<file path="config.mk">
export PLATFORM = asap7
export DESIGN_NAME = qam_packet_mapper_flat
export DESIGN_NICKNAME = d
export VERILOG_FILES = /design/src/rtl/qam_packet_mapper_if.sv /design/src/rtl/qam_packet_mapper.sv /design/src/flat_wrapper.sv
export SDC_FILE = /design/constraint.sdc
export NUM_CORES = 1
export LEC_CHECK = 0
export ABC_AREA = 1
export BUFFER_PORTS_ARGS = -buffer_cell BUFx2_ASAP7_75t_R
export CAP_MARGIN = 20
export CORE_ASPECT_RATIO = 1.5
export CORE_MARGIN = 1.2
export CORE_UTILIZATION = 60
export CORNER = WC
export DETAILED_ROUTE_END_ITERATION = 6
export GPL_TIMING_DRIVEN = 0
export PLACE_DENSITY = 0.82
export SKIP_CTS_REPAIR_TIMING = 1
export SYNTH_ARGS = -nofsm -noshare
export SYNTH_HDL_FRONTEND = slang
export SYNTH_SLANG_ARGS = --single-unit
</file>
<file path="constraint.sdc">
# times in ps, capacitances in fF
create_clock -name data_clk -period 520 [get_ports data_clk]
set_input_delay 78 -clock data_clk [delete_from_list [all_inputs] [get_ports data_clk]]
set_output_delay 78 -clock data_clk [all_outputs]
set_load 2 [all_outputs]
</file>
<file path="src/rtl/qam_packet_mapper_if.sv">
// Bundle between the serial baseband source and the QAM packet mapper.
// Stream/control signals flow master -> slave, mapped symbols flow back.
interface qam_packet_mapper_if #(
    parameter int ADDR_W = 9,
    parameter int OUT_W  = 5
) ();
    logic              enable;
    logic [1:0]        mode;
    logic              data_in;
    logic              data_valid;
    logic              sym_valid;
    logic [OUT_W-1:0]  sym_i;
    logic [OUT_W-1:0]  sym_q;
    logic [ADDR_W-1:0] sym_addr;
    logic              busy;
    logic              pkt_done;

    modport master (
        output enable, mode, data_in, data_valid,
        input  sym_valid, sym_i, sym_q, sym_addr, busy, pkt_done
    );

    modport slave (
        input  enable, mode, data_in, data_valid,
        output sym_valid, sym_i, sym_q, sym_addr, busy, pkt_done
    );
endinterface

</file>
<file path="src/rtl/qam_packet_mapper.sv">
// M-QAM packet mapper: hunts a serial stream for a header, then slices
// the payload into 2/4/6/8-bit symbols and maps them to signed I/Q levels.
module qam_packet_mapper #(
    parameter int                 SYMBOLS_PER_PACKET = 512,
    parameter int                 HDR_LEN            = 12,
    parameter logic [HDR_LEN-1:0] HEADER             = 12'b101100_111000,
    parameter int                 ADDR_W             = 9,
    parameter int                 OUT_W              = 5
) (
    input logic               data_clk,
    input logic               rst,
    qam_packet_mapper_if.slave bus
);
    typedef enum logic {
        S_HUNT    = 1'b0,
        S_PAYLOAD = 1'b1
    } state_t;

    localparam int FILL_W = $clog2(HDR_LEN + 1);
    localparam logic [FILL_W-1:0] FILL_FULL = FILL_W'(HDR_LEN);
    localparam logic [FILL_W-1:0] FILL_ARM  = FILL_W'(HDR_LEN - 1);
    localparam logic [ADDR_W-1:0] LAST_SYM  = ADDR_W'(SYMBOLS_PER_PACKET - 1);

    state_t             r_state;
    state_t             w_next_state;

    logic [HDR_LEN-1:0] r_hdr;
    logic [FILL_W-1:0]  r_fill;
    logic [1:0]         r_k;
    logic [2:0]         r_bit;
    logic [6:0]         r_sym;
    logic [ADDR_W-1:0]  r_scnt;
    logic               r_sym_valid;
    logic               r_pkt_done;
    logic [OUT_W-1:0]   r_sym_i;
    logic [OUT_W-1:0]   r_sym_q;
    logic [ADDR_W-1:0]  r_sym_addr;

    logic               w_accept;
    logic               w_match;
    logic               w_sym_done;
    logic               w_last;
    logic [HDR_LEN-1:0] w_hdr_shift;
    logic [7:0]         w_sym_full;
    logic [3:0]         w_ci;
    logic [3:0]         w_cq;
    logic [OUT_W-1:0]   w_off;
    logic [OUT_W-1:0]   w_lvl_i;
    logic [OUT_W-1:0]   w_lvl_q;

    // A bit is taken only when both enabled and qualified valid.
    assign w_accept    = bus.enable & bus.data_valid;
    assign w_hdr_shift = {r_hdr[HDR_LEN-2:0], bus.data_in};
    assign w_sym_full  = {r_sym, bus.data_in};

    // Fill counter gates the match so short streams can never hit.
    assign w_match = (r_state == S_HUNT) && w_accept &&
                     (r_fill >= FILL_ARM) && (w_hdr_shift == HEADER);

    // k-1 equals {mode, 1} for k = 2, 4, 6, 8.
    assign w_sym_done = (r_state == S_PAYLOAD) && w_accept &&
                        (r_bit == {r_k, 1'b1});
    assign w_last     = w_sym_done && (r_scnt == LAST_SYM);

    // Split the completed symbol into I/Q codes and pick the level offset.
    always_comb begin
        w_ci  = 4'd0;
        w_cq  = 4'd0;
        w_off = OUT_W'(1);
        unique case (r_k)
            2'b00: begin
                w_ci  = {3'b000, w_sym_full[1]};
                w_cq  = {3'b000, w_sym_full[0]};
                w_off = OUT_W'(1);
            end
            2'b01: begin
                w_ci  = {2'b00, w_sym_full[3:2]};
                w_cq  = {2'b00, w_sym_full[1:0]};
                w_off = OUT_W'(3);
            end
            2'b10: begin
                w_ci  = {1'b0, w_sym_full[5:3]};
                w_cq  = {1'b0, w_sym_full[2:0]};
                w_off = OUT_W'(7);
            end
            2'b11: begin
                w_ci  = w_sym_full[7:4];
                w_cq  = w_sym_full[3:0];
                w_off = OUT_W'(15);
            end
            default: begin
                w_ci  = 4'd0;
                w_cq  = 4'd0;
                w_off = OUT_W'(1);
            end
        endcase
    end

    // Level = 2c - (2^(k/2)-1); modular OUT_W arithmetic yields two's complement.
    assign w_lvl_i = OUT_W'({w_ci, 1'b0}) - w_off;
    assign w_lvl_q = OUT_W'({w_cq, 1'b0}) - w_off;

    // State register.
    always_ff @(posedge data_clk) begin
        if (rst) begin
            r_state <= S_HUNT;
        end else begin
            r_state <= w_next_state;
        end
    end

    // Next-state logic; disable forces the hunt state.
    always_comb begin
        w_next_state = r_state;
        if (!bus.enable) begin
            w_next_state = S_HUNT;
        end else begin
            unique case (r_state)
                S_HUNT:    if (w_match) w_next_state = S_PAYLOAD;
                S_PAYLOAD: if (w_last)  w_next_state = S_HUNT;
                default:   w_next_state = S_HUNT;
            endcase
        end
    end

    // Header hunt, symbol assembly and registered symbol outputs.
    always_ff @(posedge data_clk) begin
        if (rst) begin
            r_hdr       <= '0;
            r_fill      <= '0;
            r_k         <= 2'b00;
            r_bit       <= 3'd0;
            r_sym       <= 7'd0;
            r_scnt      <= '0;
            r_sym_valid <= 1'b0;
            r_pkt_done  <= 1'b0;
            r_sym_i     <= '0;
            r_sym_q     <= '0;
            r_sym_addr  <= '0;
        end else begin
            r_sym_valid <= 1'b0;
            r_pkt_done  <= 1'b0;
            if (!bus.enable) begin
                r_hdr  <= '0;
                r_fill <= '0;
                r_bit  <= 3'd0;
                r_sym  <= 7'd0;
                r_scnt <= '0;
            end else if (r_state == S_HUNT) begin
                if (w_match) begin
                    r_k    <= bus.mode;
                    r_bit  <= 3'd0;
                    r_sym  <= 7'd0;
                    r_scnt <= '0;
                    r_hdr  <= '0;
                    r_fill <= '0;
                end else if (w_accept) begin
                    r_hdr <= w_hdr_shift;
                    if (r_fill != FILL_FULL) begin
                        r_fill <= r_fill + 1'b1;
                    end
                end
            end else if (w_accept) begin
                if (w_sym_done) begin
                    r_bit       <= 3'd0;
                    r_sym       <= 7'd0;
                    r_sym_valid <= 1'b1;
                    r_sym_i     <= w_lvl_i;
                    r_sym_q     <= w_lvl_q;
                    r_sym_addr  <= r_scnt;
                    r_scnt      <= r_scnt + 1'b1;
                    if (w_last) begin
                        r_pkt_done <= 1'b1;
                        r_scnt     <= '0;
                        r_hdr      <= '0;
                        r_fill     <= '0;
                    end
                end else begin
                    r_bit <= r_bit + 3'd1;
                    r_sym <= w_sym_full[6:0];
                end
            end
        end
    end

    // Output drive; busy follows the payload state directly.
    always_comb begin
        bus.busy      = (r_state == S_PAYLOAD);
        bus.sym_valid = r_sym_valid;
        bus.pkt_done  = r_pkt_done;
        bus.sym_i     = r_sym_i;
        bus.sym_q     = r_sym_q;
        bus.sym_addr  = r_sym_addr;
    end
endmodule

</file>
<file path="src/flat_wrapper.sv">
// flat-port wrapper written by rule: the top's interface ports become plain ports
module qam_packet_mapper_flat 
#(
    parameter int                 SYMBOLS_PER_PACKET = 512,
    parameter int                 HDR_LEN            = 12,
    parameter logic [HDR_LEN-1:0] HEADER             = 12'b101100_111000,
    parameter int                 ADDR_W             = 9,
    parameter int                 OUT_W              = 5
)
  (data_clk, rst, bus_enable, bus_mode, bus_data_in, bus_data_valid, bus_sym_valid, bus_sym_i, bus_sym_q, bus_sym_addr, bus_busy, bus_pkt_done);
  qam_packet_mapper_if #(.ADDR_W(ADDR_W), .OUT_W(OUT_W)) bus_i ();
  input logic data_clk;
  input logic rst;
  input wire logic [$bits(bus_i.enable)-1:0] bus_enable;
  input wire logic [$bits(bus_i.mode)-1:0] bus_mode;
  input wire logic [$bits(bus_i.data_in)-1:0] bus_data_in;
  input wire logic [$bits(bus_i.data_valid)-1:0] bus_data_valid;
  output wire logic [$bits(bus_i.sym_valid)-1:0] bus_sym_valid;
  output wire logic [$bits(bus_i.sym_i)-1:0] bus_sym_i;
  output wire logic [$bits(bus_i.sym_q)-1:0] bus_sym_q;
  output wire logic [$bits(bus_i.sym_addr)-1:0] bus_sym_addr;
  output wire logic [$bits(bus_i.busy)-1:0] bus_busy;
  output wire logic [$bits(bus_i.pkt_done)-1:0] bus_pkt_done;
  assign bus_i.enable = bus_enable;
  assign bus_i.mode = bus_mode;
  assign bus_i.data_in = bus_data_in;
  assign bus_i.data_valid = bus_data_valid;
  assign bus_sym_valid = bus_i.sym_valid;
  assign bus_sym_i = bus_i.sym_i;
  assign bus_sym_q = bus_i.sym_q;
  assign bus_sym_addr = bus_i.sym_addr;
  assign bus_busy = bus_i.busy;
  assign bus_pkt_done = bus_i.pkt_done;
  qam_packet_mapper #(.SYMBOLS_PER_PACKET(SYMBOLS_PER_PACKET), .HDR_LEN(HDR_LEN), .HEADER(HEADER), .ADDR_W(ADDR_W), .OUT_W(OUT_W)) u_core (.data_clk(data_clk), .rst(rst), .bus(bus_i));
endmodule
</file>
# Yosys cells after proc, flatten, opt, wreduce, memory -nomap -nowiden
# Index checks and enable logic that the tools add are counted.
totals:
  ff_bits: 58
  latchBits: 0
  ram_bits: 0
  mem_bits_ro: 0
  inputBits: 7
  output_inout_bits: 22
  wordCells: 86
  memories: 0
classes:
  addsub: 5
  multipliers: 0
  n_div: 0
  order_cmp: 1
  eq_ne: 10
  n_shift: 0
  mux: 34
  n_bitwise: 5
  n_reduce_logical: 19
op_table:
  columns: ["cell", "n"]
  rows:
  - ["two-way mux 11 bit", 6]
  - ["two-way mux 9 bit", 5]
  - ["one-hot mux 4 bit (4 select lines)", 2]
  - ["two-way mux 4 bit", 7]
  - ["two-way mux 7 bit", 4]
  - ["one-hot mux 5 bit (4 select lines)", 1]
  - ["equality test 12 bit, second input constant", 1]
  - ["two-way mux 3 bit", 4]
  - ["subtractor 5 bit", 2]
  - ["adder 9 x 1 -> 9 bit, second input constant", 1]
  - ["equality test 9 bit, second input constant", 1]
  - ["AND reduction 4 bit", 2]
  - ["logical AND 1 bit", 6]
  - ["inequality test 2 bit, second input constant", 3]
  - ["AND reduction 3 bit", 2]
  - ["AND reduction 5 bit", 1]
  - ["OR reduction 5 bit", 1]
  - ["adder 4 x 1 -> 4 bit, second input constant", 1]
  - ["equality test 2 bit, second input constant", 2]
  - ["greater-or-equal comparator 4 bit, second input constant", 1]
  - ["two-way mux 1 bit", 4]
  - ["inequality test 4 bit, second input constant", 1]
  - ["NOT 1 bit", 4]
  - ["nonzero test 2 bit", 2]
  - ["10 further kinds", 10]

# Logic depth before layout (Yosys ltp)
# Gate-level depths: netlist (run 1).
depth:
  word_depth: 8
  mapped_depth: 9
  mapped_depth_nobuf: 8

# Least setup slack after synthesis (run 1)
# Ideal clock, no wire load.
synth_timing:
  path_type: "reg2reg"
  startpoint: "register u_core.r_fill[0]"
  endpoint: "register u_core.r_bit[0]"
  setup_ps: 29.2
  arrival_ps: 374.7
  slack_ps: 116.1
  stages_incl_launch_ff: 9
  path_buffers: 1
  period_less_slack_ps: 403.9
  path_cell_list: "DFFHQNx1 -> INVx3 -> NAND2x2 -> NAND2x1 -> NAND3x1 -> OAI21x1 -> BUFx6f -> NAND2x2 -> AND3x2"
synth_between:
  elab_chain_len: 5
synth_lines:
  columns: ["element", "line_no", "rtl"]
  rows:
  - ["from (decl)", "qam_packet_mapper.sv:28", "logic [FILL_W-1:0] r_fill;"]
  - ["from (signal assigned)", "qam_packet_mapper.sv:160", "r_fill <= r_fill + 1'b1;"]
  - ["greater-or-equal comparator 4 bit", "qam_packet_mapper.sv:58", "(r_fill >= FILL_ARM) && (w_hdr_shift == HEADER);"]
  - ["logical AND 1 bit", "qam_packet_mapper.sv:57", "assign w_match = (r_state == S_HUNT) && w_accept &&"]
  - ["logical AND 1 bit", "qam_packet_mapper.sv:58", null]
  - ["nonzero test 2 bit (no line)", null, null]
  - ["AND reduction 2 bit (no line)", null, null]
  - ["to (signal assigned)", "qam_packet_mapper.sv:179", "r_bit <= r_bit + 3'd1;"]
  - ["to (decl)", "qam_packet_mapper.sv:30", "logic [2:0] r_bit;"]
# Every way passes these cells.
# A chain may end at the register's enable or synchronous reset.

# Worst setup path in the final report (run 1)
# Ends and elaborated chain as after synthesis.

==> summary.md, run 1 <==
| Metric | Value |
|---|---|
| Status | finished clean |
| Max Fclk | 2260 MHz |
| Critical Path Most Common Cell | NAND2x2 |
| Share of layout cells above drive strength 1 | 0.339 |
| Commonest cells after routing, fill and taps aside | INVx1 (59), DFFHQNx1 (57), OA21x2 (49) |
| Placed Cells | 480 |
| Share of the synthesized area in the top cell type | 0.352 |
| Die Area | 128 um2 |
| Worst min path class | input pin to flop |
| Synthesis-stage register bit count | 57 |
| DRT antenna net count | 0 |
| Clock Skew | 8.54 ps |
| Worst Hold End | u_core.r_k[0]$_SDFFE_PP0P_ |
| Max incr delay on CP | 107 ps |
| First-pass GRT wire length | 1300 um |
| Max clock buf depth | 2 |
| Mapped Nets | 382 |
| Final core utilization | 0.701 |
| R2R Path Start | u_core.r_fill[0]$_SDFFE_PP0P_ |
| Final setup vio count | 0 |
| WHS Path Cells | 2 |
| Grt total ovfl | 0 |
| Final Max Tran Viols | 0 |
| PwrDens | 3410 nW/um2 |
| GP Congestion | 0.538 |
| Die Y | 13.3 um |
| WL per Instance | 1.57 um |
| Max_cap viols | 0 |
| Via density | 6.27 |
| HP Start | bus_mode[0] |
| Leakage power | 0.721 uW |
| Synth Cell Area | 47.3 um2 |
| DRT iter0 DRCs | 35 |
| Post-synth ARST share | 0 |
| Flop2flop setup slack | 77 ps |
| Crit path max fanout | 10 |
| Via count | 3118 |
| VDD IR-drop max | 1.28 mV |
| Port bufs | 27 |
| FF-to-FF path depth | 8 |
| Clock slew at reported path FFs | 45 ps |
| Global-route usage over all layers | 0.0786 |
| Ant diodes | 0 |
| Number of synthesis warnings | 1 |
| Worst Path Arrival | 515 ps |
| Pre-Repair DR Iteration Count | 3 |
| Root buf cell | BUFx2 |
| Reg-to-reg endpoint | u_core.r_bit[0]$_SDFFE_PP0P_ |
| # IOs | 29 |
| Crit-path cells | INVx3 -> NAND2x2 -> NAND2x1 -> NAND3x1 -> OAI21x1 -> BUFx6f -> NAND2x2 -> AND3x2 |
| Setup TNS | 0 ps |
| Sequential fraction of the synthesis area | 0.352 |
| Synth area leader | DFFHQNx1 |
| H-tree levels | 3 |
| CORE AREA | 75.6 um2 |
| Top_reg_cell synth | DFFHQNx1 |
| Die X-Extent | 9.65 um |
| CP Capture Type | flop |
| Count of different cell masters after synthesis | 33 |
| Cell Count, Final, Fillers Out | 497 |
| RSZ-0062 raised after global routing | no |
| Crit share post-route | 0.852 |
| Pin count of the biggest net entering global routing | 11 |
| Vias in the first global route | 3005 |
| TritonCTS clock tree | built |
| Clock latency on the worst-skew pair | 93 ps |
| Final wirelength | 781 um |
| Worst Path Required | 592 ps |
| Final hold vios | 0 |
| Post-DP Area | 51.5 um2 |
| Hpwl dp | 616 um |
| Cells after Synth | 375 |
| Slowest cell on the critical path | DFFHQNx1 |
| Synth top area cells | DFFHQNx1 (35%), OA21x2 (11%), NOR2x1 (6.3%) |
| WS Path Type | flop to flop |
| DR DRC count | 0 |
| Period minus WS final | 443 ps |
| Initial Util | 0.625 |
| Synth-to-Final Area Change | 12.2% |
| Slew HR | 0.578 |
| Setup crit start kind | flop |
| Min Hold Slack | 14.1 ps |
| Final #Nets | 421 |
| CTS sink cnt | 57 |
| CTS Buf Count | 9 |
| Commonest non-fill, non-tap cell in the layout | INVx1 |
| Layout filler cell count | 407 |
| Avg Cell Area, Syn | 0.126 um2 |
| Final Instance Area | 53.0 um2 |
| Worst slew pin tran | 135 ps |
| Row count | 39 |
[worst max-delay path: cells and delay by family (launching register included)]
| kind | cells | cell delay (ps) |
|---|---|---|
| buffers and inverters | 2 | 83 |
| DFF | 1 | 107 |
| and+or+nand+nor | 5 | 168 |
| AOI/OAI and AO/OA | 1 | 62 |
[stage by stage]
stage	setup slack (ps)	total power, uW
after floorplan	116	116
after global placement	71.8	117
after detailed placement	69.5	117
after CTS	80.4	182
after global routing	57.2	185
final	77.1	181
[state kept, by name, indices dropped and copies added, names as in the netlist]
| register | cells |
|---|---|
| u_core.r_hdr | 11 |
| u_core.bus.sym_addr | 9 |
| u_core.r_scnt | 9 |
| u_core.r_sym | 7 |
| u_core.bus.sym_q | 5 |
| u_core.bus.sym_i | 4 |
| u_core.r_fill | 4 |
| u_core.r_bit | 3 |
| u_core.r_k | 2 |
| u_core.bus.busy | 1 |
| u_core.bus.pkt_done | 1 |
| u_core.bus.sym_valid | 1 |
[where the power goes]
part           total (uW)  internal (uW)  switching (uW)
Clock                67.8           31.4            36.4
Sequential            103            102           0.396
Combinational        10.5           3.75            6.19
Total                 181            137            43.0
[synth_stat cells, types with 3 or more instances]
cell type	n
NOR2x2	7
BUFx6f	5
INVx1	59
AOI21x1	23
OR3x1	10
OAI21x1	16
AOI211x1	8
NAND2x2	4
DFFHQNx1	57
NAND2x1	26
BUFx3	4
XOR2x2	5
AO21x1	17
NOR2x1	34
AND2x2	3
OA21x2	49
AND3x1	17
NAND3x1	5
BUFx2	7
XNOR2x2	3
[cell type report]
| type | instances | area [um2] | area share |
|---|---|---|---|
| clock buffer | 15 | 1.36 | 0.0256 |
| timing repair buffer | 28 | 2.04 | 0.0385 |
| inverter | 63 | 2.86 | 0.0539 |
| tap | 78 | 2.27 | 0.0429 |
| sequential | 57 | 16.6 | 0.314 |
| multi-input combinational | 238 | 25.9 | 0.489 |
| buffer | 17 | 1.85 | 0.0349 |
| clock inverter | 1 | 0.0729 | 0.00138 |
[routing by layer]
metal / wire [um] / track usage / up-vias / share of wire
M7: 0 / 0 / - / 0
M6: 0 / 0 / 0 / 0
M5: 24 / 0.0355 / 0 / 0.031
M4: 52 / 0.0204 / 22 / 0.067
M3: 431 / 0.172 / 101 / 0.55
M2: 273 / 0.151 / 1707 / 0.35
M1: - / - / 1288 / -
[cells by family (layout without fill, tap and decap cells)]
group           count (synthesis)  count (layout)  share of synthesized area
simple gates                  114             114                      0.246
xor+xnor                        9               9                     0.0309
flops                          57              57                      0.352
buf+inv                        80             124                     0.0997
compound gates                115             115                      0.272
[worst max path at each step]
stage / from / endpoint / cells past startpoint
finish: u_core.r_fill[0]$_SDFFE_PP0P_ / u_core.r_bit[0]$_SDFFE_PP0P_ / 8
global route: u_core.r_fill[0]$_SDFFE_PP0P_ / u_core.r_bit[0]$_SDFFE_PP0P_ / 8
CTS: u_core.r_scnt[0]$_SDFFE_PP0P_ / u_core.r_hdr[0]$_SDFFE_PP0P_ / 8
detailed placement: bus_enable / u_core.r_hdr[0]$_SDFFE_PP0P_ / 8
global placement: bus_enable / u_core.r_hdr[3]$_SDFFE_PP0P_ / 8
floorplan: u_core.r_fill[0]$_SDFFE_PP0P_ / u_core.r_bit[0]$_SDFFE_PP0P_ / 8
(Power assumes the default switching activity.)
==> run 2, diff against run 1 <==
Settings changed: ABC_AREA 1 to default, CORE_UTILIZATION 60 to 59, PLACE_DENSITY 0.82 to 0.81.
==> run 2 against run 1 <==
- critical path depth down 1
- die area shrank 8.5%
- register-to-register slack worse by 31 ps
- cell area shrank 12%
- combinational power is 35% lower
==> summary.md, run 2 <==
| Metric | Value |
|---|---|
| DRT iter0 DRCs | 62 (+77%) |
| Avg Cell Area, Syn | 0.128 um2 (+1.5%) |
| Max clock buf depth | 2 (unchanged) |
| Ant diodes | 0 (unchanged) |
| Largest Register | u_core.r_hdr |
| Die Area | 117 um2 (-8.5%) |
| Crit path max fanout | 7 (-3) |
| Commonest non-fill, non-tap cell in the layout | BUFx2 |
| Clock slew at reported path FFs | 42 ps (-3 ps) |
| Die X-Extent | 9.24 um (-4.2%) |
| GP Congestion | 0.536 (-0.26%) |
| Largest family of logic cells by synthesized area | simple AND/OR/NAND/NOR gates |
| Synth Cell Area | 41.5 um2 (-12%) |
| Top cells by count, synth | DFFHQNx1 (57), INVx1 (40), NAND2x1 (31), BUFx2 (24), OA211x2 (21) |
| R2R Path Start | u_core.r_bit[1]$_SDFFE_PP0P_ |
| Layout filler cell count | 394 (-3.2%) |
| Share of layout cells above drive strength 1 | 0.362 (+0.0227) |
| WS Path Type | flop to flop |
| CORE AREA | 67.4 um2 (-11%) |
| Count of different cell masters after synthesis | 33 (unchanged) |
| CP Capture Type | flop |
| Cells after Synth | 324 (-14%) |
| Worst Path Required | 611 ps (+19 ps) |
| WL per Instance | 1.69 um (+7.6%) |
| Vias in the first global route | 2782 (-7.4%) |
| Pre-Repair DR Iteration Count | 4 (+1) |
| Number of synthesis warnings | 1 (unchanged) |
| Sequential fraction of the synthesis area | 0.401 (+0.0492) |
| XOR/XNOR Fraction of Synth Area | 0.0193 (-0.0115) |
| VDD IR-drop max | 0.845 mV (-34%) |
| Final setup vio count | 0 (unchanged) |
| Pin count of the biggest net entering global routing | 11 (unchanged) |
| Flop2flop setup slack | 46 ps (-31 ps) |
| Critical Path Most Common Cell | OR5x1 |
| Crit share post-route | 0.911 (+0.0596) |
| DR DRC count | 0 (unchanged) |
| Final #Nets | 369 (-12%) |
| First-pass GRT wire length | 1230 um (-5.4%) |
| Max incr delay on CP | 106 ps (about the same) |
| Synth-to-Final Area Change | 12.6% |
| Grt total ovfl | 0 (unchanged) |
| Post-synth ARST share | 0 (unchanged) |
| Clock Skew | 7.60 ps (-0.945 ps) |
| Final hold vios | 0 (unchanged) |
| Commonest cells after routing, fill and taps aside | BUFx2 (63), DFFHQNx1 (57), INVx1 (40) |
| DRT antenna net count | 0 (unchanged) |
| Max_cap viols | 0 (unchanged) |
| CP startpoint | u_core.r_bit[1]$_SDFFE_PP0P_ |
| CTS sink cnt | 57 (unchanged) |
| H-tree levels | 3 (unchanged) |
| Mapped Nets | 331 (-13%) |
| Hpwl dp | 568 um (-7.7%) |
| Final wirelength | 742 um (-5.0%) |
| Post-synthesis compound-gate area fraction | 0.225 (-0.0471) |
| # IOs | 29 (unchanged) |
| Max reg flops | 11 (unchanged) |
| Worst slew pin tran | 189 ps (+53.8 ps) |
| WHS Path Cells | 2 (unchanged) |
| Worst Path Arrival | 565 ps (+50 ps) |
| Max Fclk | 2110 MHz (-6.5%) |
| Crit-path cells | XOR2x2 -> OR5x1 -> BUFx3 -> AND2x4 -> AO21x2 -> OR5x1 -> AND3x2 |
| Worst setup endpoint | u_core.r_scnt[6]$_SDFFE_PP0P_ |
| Initial Util | 0.615 (-0.0101) |
| Final core utilization | 0.692 (-0.00847) |
| Die Y | 12.7 um (-4.5%) |
| Area share of fa/ha/maj cells after synthesis | 0 (unchanged) |
| Slew HR | 0.410 (-0.168) |
| Post-synthesis simple-gate area fraction | 0.248 (+0.00207) |
| Setup TNS | 0 ps (unchanged) |
| Setup crit start kind | flop |
| RSZ-0062 raised after global routing | no |
| Worst min path class | input pin to flop |
| Port bufs | 27 (unchanged) |
| Synth area leader | DFFHQNx1 |
| Via density | 6.51 (+3.7%) |
| FF-to-FF path depth | 7 (-1) |
| HP Start | rst |
| Global-route usage over all layers | 0.0817 (+0.00311) |
| Synth top area cells | DFFHQNx1 (40%), NAND2x1 (6.5%), OA211x2 (5.9%) |
| Root buf cell | BUFx2 |
| Synthesis-stage register bit count | 57 (unchanged) |
| PwrDens | 3560 nW/um2 (+4.2%) |
| Period minus WS final | 474 ps (+31.0 ps) |
| Clock latency on the worst-skew pair | 93 ps (about the same) |
| Via count | 2857 (-8.4%) |
| Top_reg_cell synth | DFFHQNx1 |
| Status | finished clean |
| TritonCTS clock tree | built |
| Row count | 37 (-5.1%) |
| Share of the synthesized area in the top cell type | 0.401 (+0.0492) |
| CTS Buf Count | 9 (unchanged) |
| Top-count cell post-synth | DFFHQNx1 |
| Reg-to-reg endpoint | u_core.r_scnt[6]$_SDFFE_PP0P_ |
| Leakage power | 0.650 uW (-9.8%) |
| Final Max Tran Viols | 0 (unchanged) |
| Slowest cell on the critical path | DFFHQNx1 |
## run 2: changes by cell type after synthesis, sizes merged, moves of 9 or more
cell and change:
OR4 +13, OA211 +21, OAI21 -9, NOR2 -32
OA21 -41, AOI21 -15, INV -22, BUF +13
AND2 +14, OAI22 +10
## run 2: cell type report
class	count	area (um2)	area share
plain buffers	30	2.54	0.0543
well taps	74	2.16	0.0462
clock buffers	14	1.11	0.0237
flip-flops and latches	57	16.6	0.356
inverters	41	1.90	0.0406
repair buffers	27	1.97	0.0422
multi-input cells	196	20.4	0.437
## run 2: power by group
group / internal [uW] / switching [uW] / leakage, uW
logic: 1.98 / 4.30 / 0.493
registers: 102 / 0.195 / 0.143
clock network: 23.3 / 34.0 / 0.0151
## run 2: worst min path at each step
stage	endpoint	slack, ps
6_report	u_core.bus.sym_addr[0]$_SDFFE_PP0P_	12
5_1_grt	u_core.bus.sym_addr[0]$_SDFFE_PP0P_	2
4_1_cts	u_core.bus.sym_addr[0]$_SDFFE_PP0P_	8
3_5_place_dp	u_core.bus.sym_addr[0]$_SDFFE_PP0P_	86
3_3_place_gp	u_core.bus.sym_q[3]$_SDFFE_PP0P_	85
2_1_floorplan	u_core.r_fill[3]$_SDFFE_PP0P_	82
## run 2: stage by stage
stage	cell area (um2)	power (uW)	cells	hold WS, ps	setup slack (ps)
after floorplan	41.5	111	324	81.6	72.4
after global placement	45.6	113	425	85.2	54.6
after detailed placement	45.6	113	425	86.0	55.3
after CTS	46.7	166	439	8.03	47.3
after global routing	46.7	170	439	2.23	35.0
final	46.7	166	439	11.7	46.1
## run 2: critical path, delay by kind of cell, from the launching register on
family	cells	cell delay, ps
AND/OR/NAND/NOR	4	215
XOR/XNOR	1	52
flip-flops	1	106
AO/OA/AOI/OAI	1	55
buffers and inverters	1	43
## run 2: cells by family (layout without fill, tap and decap cells)
logic type                after synthesis  after routing
AOI/OAI and AO/OA                      80             80
xor gates and xnor gates                5              5
buffers and inverters                  71            112
DFF                                    57             57
and+or+nand+nor                       111            111
## run 2: metal layers
layer,vias up,GRT usage,wire (um)
M4,27,0.0220,44
M6,0,0,0
M5,0,0.0405,26
M2,1528,0.154,266
M1,1174,-,-
M7,-,0,0
M3,128,0.179,405
==> run 3, diff against run 2 <==
Settings changed: CORE_UTILIZATION 59 to 52, PLACE_DENSITY 0.81 to 0.73.
==> run 3 against run 2 <==
- sequential share of layout area shrank 0.58 points
- largest power group unchanged
- highest routed layer unchanged
- largest cell class unchanged
- via count barely moved
- sequential cell count unchanged
- die area grew 10%
- cell area increased by 1.7%
- critical endpoint unchanged
==> summary.md, run 3 (synthesized netlist as in run 2, its figures left out) <==
| Metric | Value |
|---|---|
| Max_cap viols | 0 (unchanged) |
| Leakage power | 0.666 uW (+2.4%) |
| Clock slew at reported path FFs | 46 ps (+4 ps) |
| Max Fclk | 2110 MHz (about the same) |
| WS Path Type | flop to flop |
| Worst min path class | input pin to flop |
| Crit path max fanout | 7 (unchanged) |
| DRT iter0 DRCs | 63 (+1.6%) |
| CTS sink cnt | 57 (unchanged) |
| Share of layout cells above drive strength 1 | 0.363 (+0.00174) |
| Pin count of the biggest net entering global routing | 11 (unchanged) |
| Global-route usage over all layers | 0.0735 (-0.00820) |
| Hpwl dp | 564 um (-0.74%) |
| Flop2flop setup slack | 47 ps (about the same) |
| Die X-Extent | 9.69 um (+4.8%) |
| Clock latency on the worst-skew pair | 93 ps (about the same) |
| Worst slew pin tran | 177 ps (-11.5 ps) |
| Pre-Repair DR Iteration Count | 3 (-1) |
| Setup crit start kind | flop |
| Grt total ovfl | 0 (unchanged) |
| VDD IR-drop max | 1.00 mV (+18%) |
| TritonCTS clock tree | built |
| First-pass GRT wire length | 1190 um (-2.8%) |
| Die Y | 13.3 um (+5.3%) |
| Initial Util | 0.544 (-0.0707) |
| Clock Skew | 8.67 ps (+1.07 ps) |
| Max clock buf depth | 2 (unchanged) |
| Die Area | 129 um2 (+10%) |
| CORE AREA | 76.2 um2 (+13%) |
| CP Capture Type | flop |
| Final #Nets | 369 (unchanged) |
| Worst Path Required | 612 ps (about the same) |
| Final hold vios | 0 (unchanged) |
| Port bufs | 27 (unchanged) |
| Final core utilization | 0.623 (-0.0695) |
| CTS Buf Count | 9 (unchanged) |
| DRT antenna net count | 0 (unchanged) |
| Commonest non-fill, non-tap cell in the layout | BUFx2 |
| Root buf cell | BUFx2 |
| Layout filler cell count | 420 (+6.6%) |
| DR DRC count | 0 (unchanged) |
| Largest Register | u_core.r_hdr |
| Synth-to-Final Area Change | 14.5% |
| Placed Cells | 429 (+0.94%) |
| Worst Path Arrival | 565 ps (about the same) |
| Final Max Tran Viols | 0 (unchanged) |
| Commonest cells after routing, fill and taps aside | BUFx2 (62), DFFHQNx1 (57), INVx1 (40) |
| GP Congestion | 0.532 (-0.78%) |
| Status | finished clean |
| H-tree levels | 3 (unchanged) |
| Vias in the first global route | 2618 (-5.9%) |
| Max reg flops | 11 (unchanged) |
| PwrDens | 4040 nW/um2 (+14%) |
| Setup TNS | 0 ps (unchanged) |
| Worst setup slack after placement | 54.2 ps (-1.04 ps) |
| Period minus WS final | 473 ps (-0.380 ps) |
| Via density | 6.44 (-1.1%) |
| Final setup vio count | 0 (unchanged) |
| Crit share post-route | 0.911 (about the same) |
| Final setup margin | 46.5 ps (+0.380 ps) |
| Cell Count, Final, Fillers Out | 444 (+1.1%) |
| Ant diodes | 0 (unchanged) |
| Row count | 39 (+5.4%) |
| # IOs | 29 (unchanged) |
| Final wirelength | 740 um (-0.27%) |
| Via count | 2859 (+0.070%) |
| RSZ-0062 raised after global routing | no |
| WL per Instance | 1.67 um (-1.4%) |
| Slew HR | 0.446 (+0.0361) |
==> run 3: cell count changes in the layout (fill, tap and decap cells not counted) <==
cell,delta
BUFx24,+1
BUFx10,+2
BUFx2,-1
BUFx4f,-1
==> run 3: final timing paths <==
check                                         from  depth (start not counted)                                  end
setup / recovery      u_core.r_bit[1]$_SDFFE_PP0P_                          7        u_core.r_scnt[6]$_SDFFE_PP0P_
hold / removal                                 rst                          2  u_core.bus.sym_addr[0]$_SDFFE_PP0P_
setup reg to reg      u_core.r_bit[1]$_SDFFE_PP0P_                          7        u_core.r_scnt[6]$_SDFFE_PP0P_
hold reg to reg   u_core.bus.sym_q[3]$_SDFFE_PP0P_                          1     u_core.bus.sym_q[3]$_SDFFE_PP0P_
==> run 3: power breakdown <==
group,switching (uW),internal [uW],total (uW)
clock network,36.2,46.7,83.0
logic,4.29,1.98,6.77
registers,0.189,102,102
total,40.7,150,192
==> run 3: area by class of cell <==
class                           count  area [um2]  share of cell area
Multi-Input combinational cell    196        20.4               0.430
Buffer                             30        2.54              0.0535
Sequential cell                    57        16.6               0.350
Tap cell                           78        2.27              0.0479
Timing Repair Buffer               27        1.97              0.0415
Inverter                           41        1.90              0.0399
Clock buffer                       15        1.76              0.0372
==> run 3: critical path: stages (launching register included) <==
cell and delay, ps:
DFFHQNx1 106, XOR2x2 52, OR5x1 72, BUFx3 43
AND2x4 37, AO21x2 56, OR5x1 75, AND3x2 30
==> run 3: per-stage QoR <==
stage / cell area [um2] / total power (uW) / hold WS (ps)
detailed placement: 45.7 / 113 / 86.3
CTS: 47.5 / 192 / 8.04
global route: 47.5 / 196 / 3.02
floorplan: 41.5 / 111 / 81.6
finish: 47.5 / 192 / 10.9
global placement: 45.7 / 113 / 85.3
==> run 3: metal layers <==
metal | track usage | wire length, um
M7 | 0 | 0
M6 | 0 | 0
M5 | 0.0374 | 28
M4 | 0.0226 | 49
M3 | 0.153 | 390
M2 | 0.144 | 272
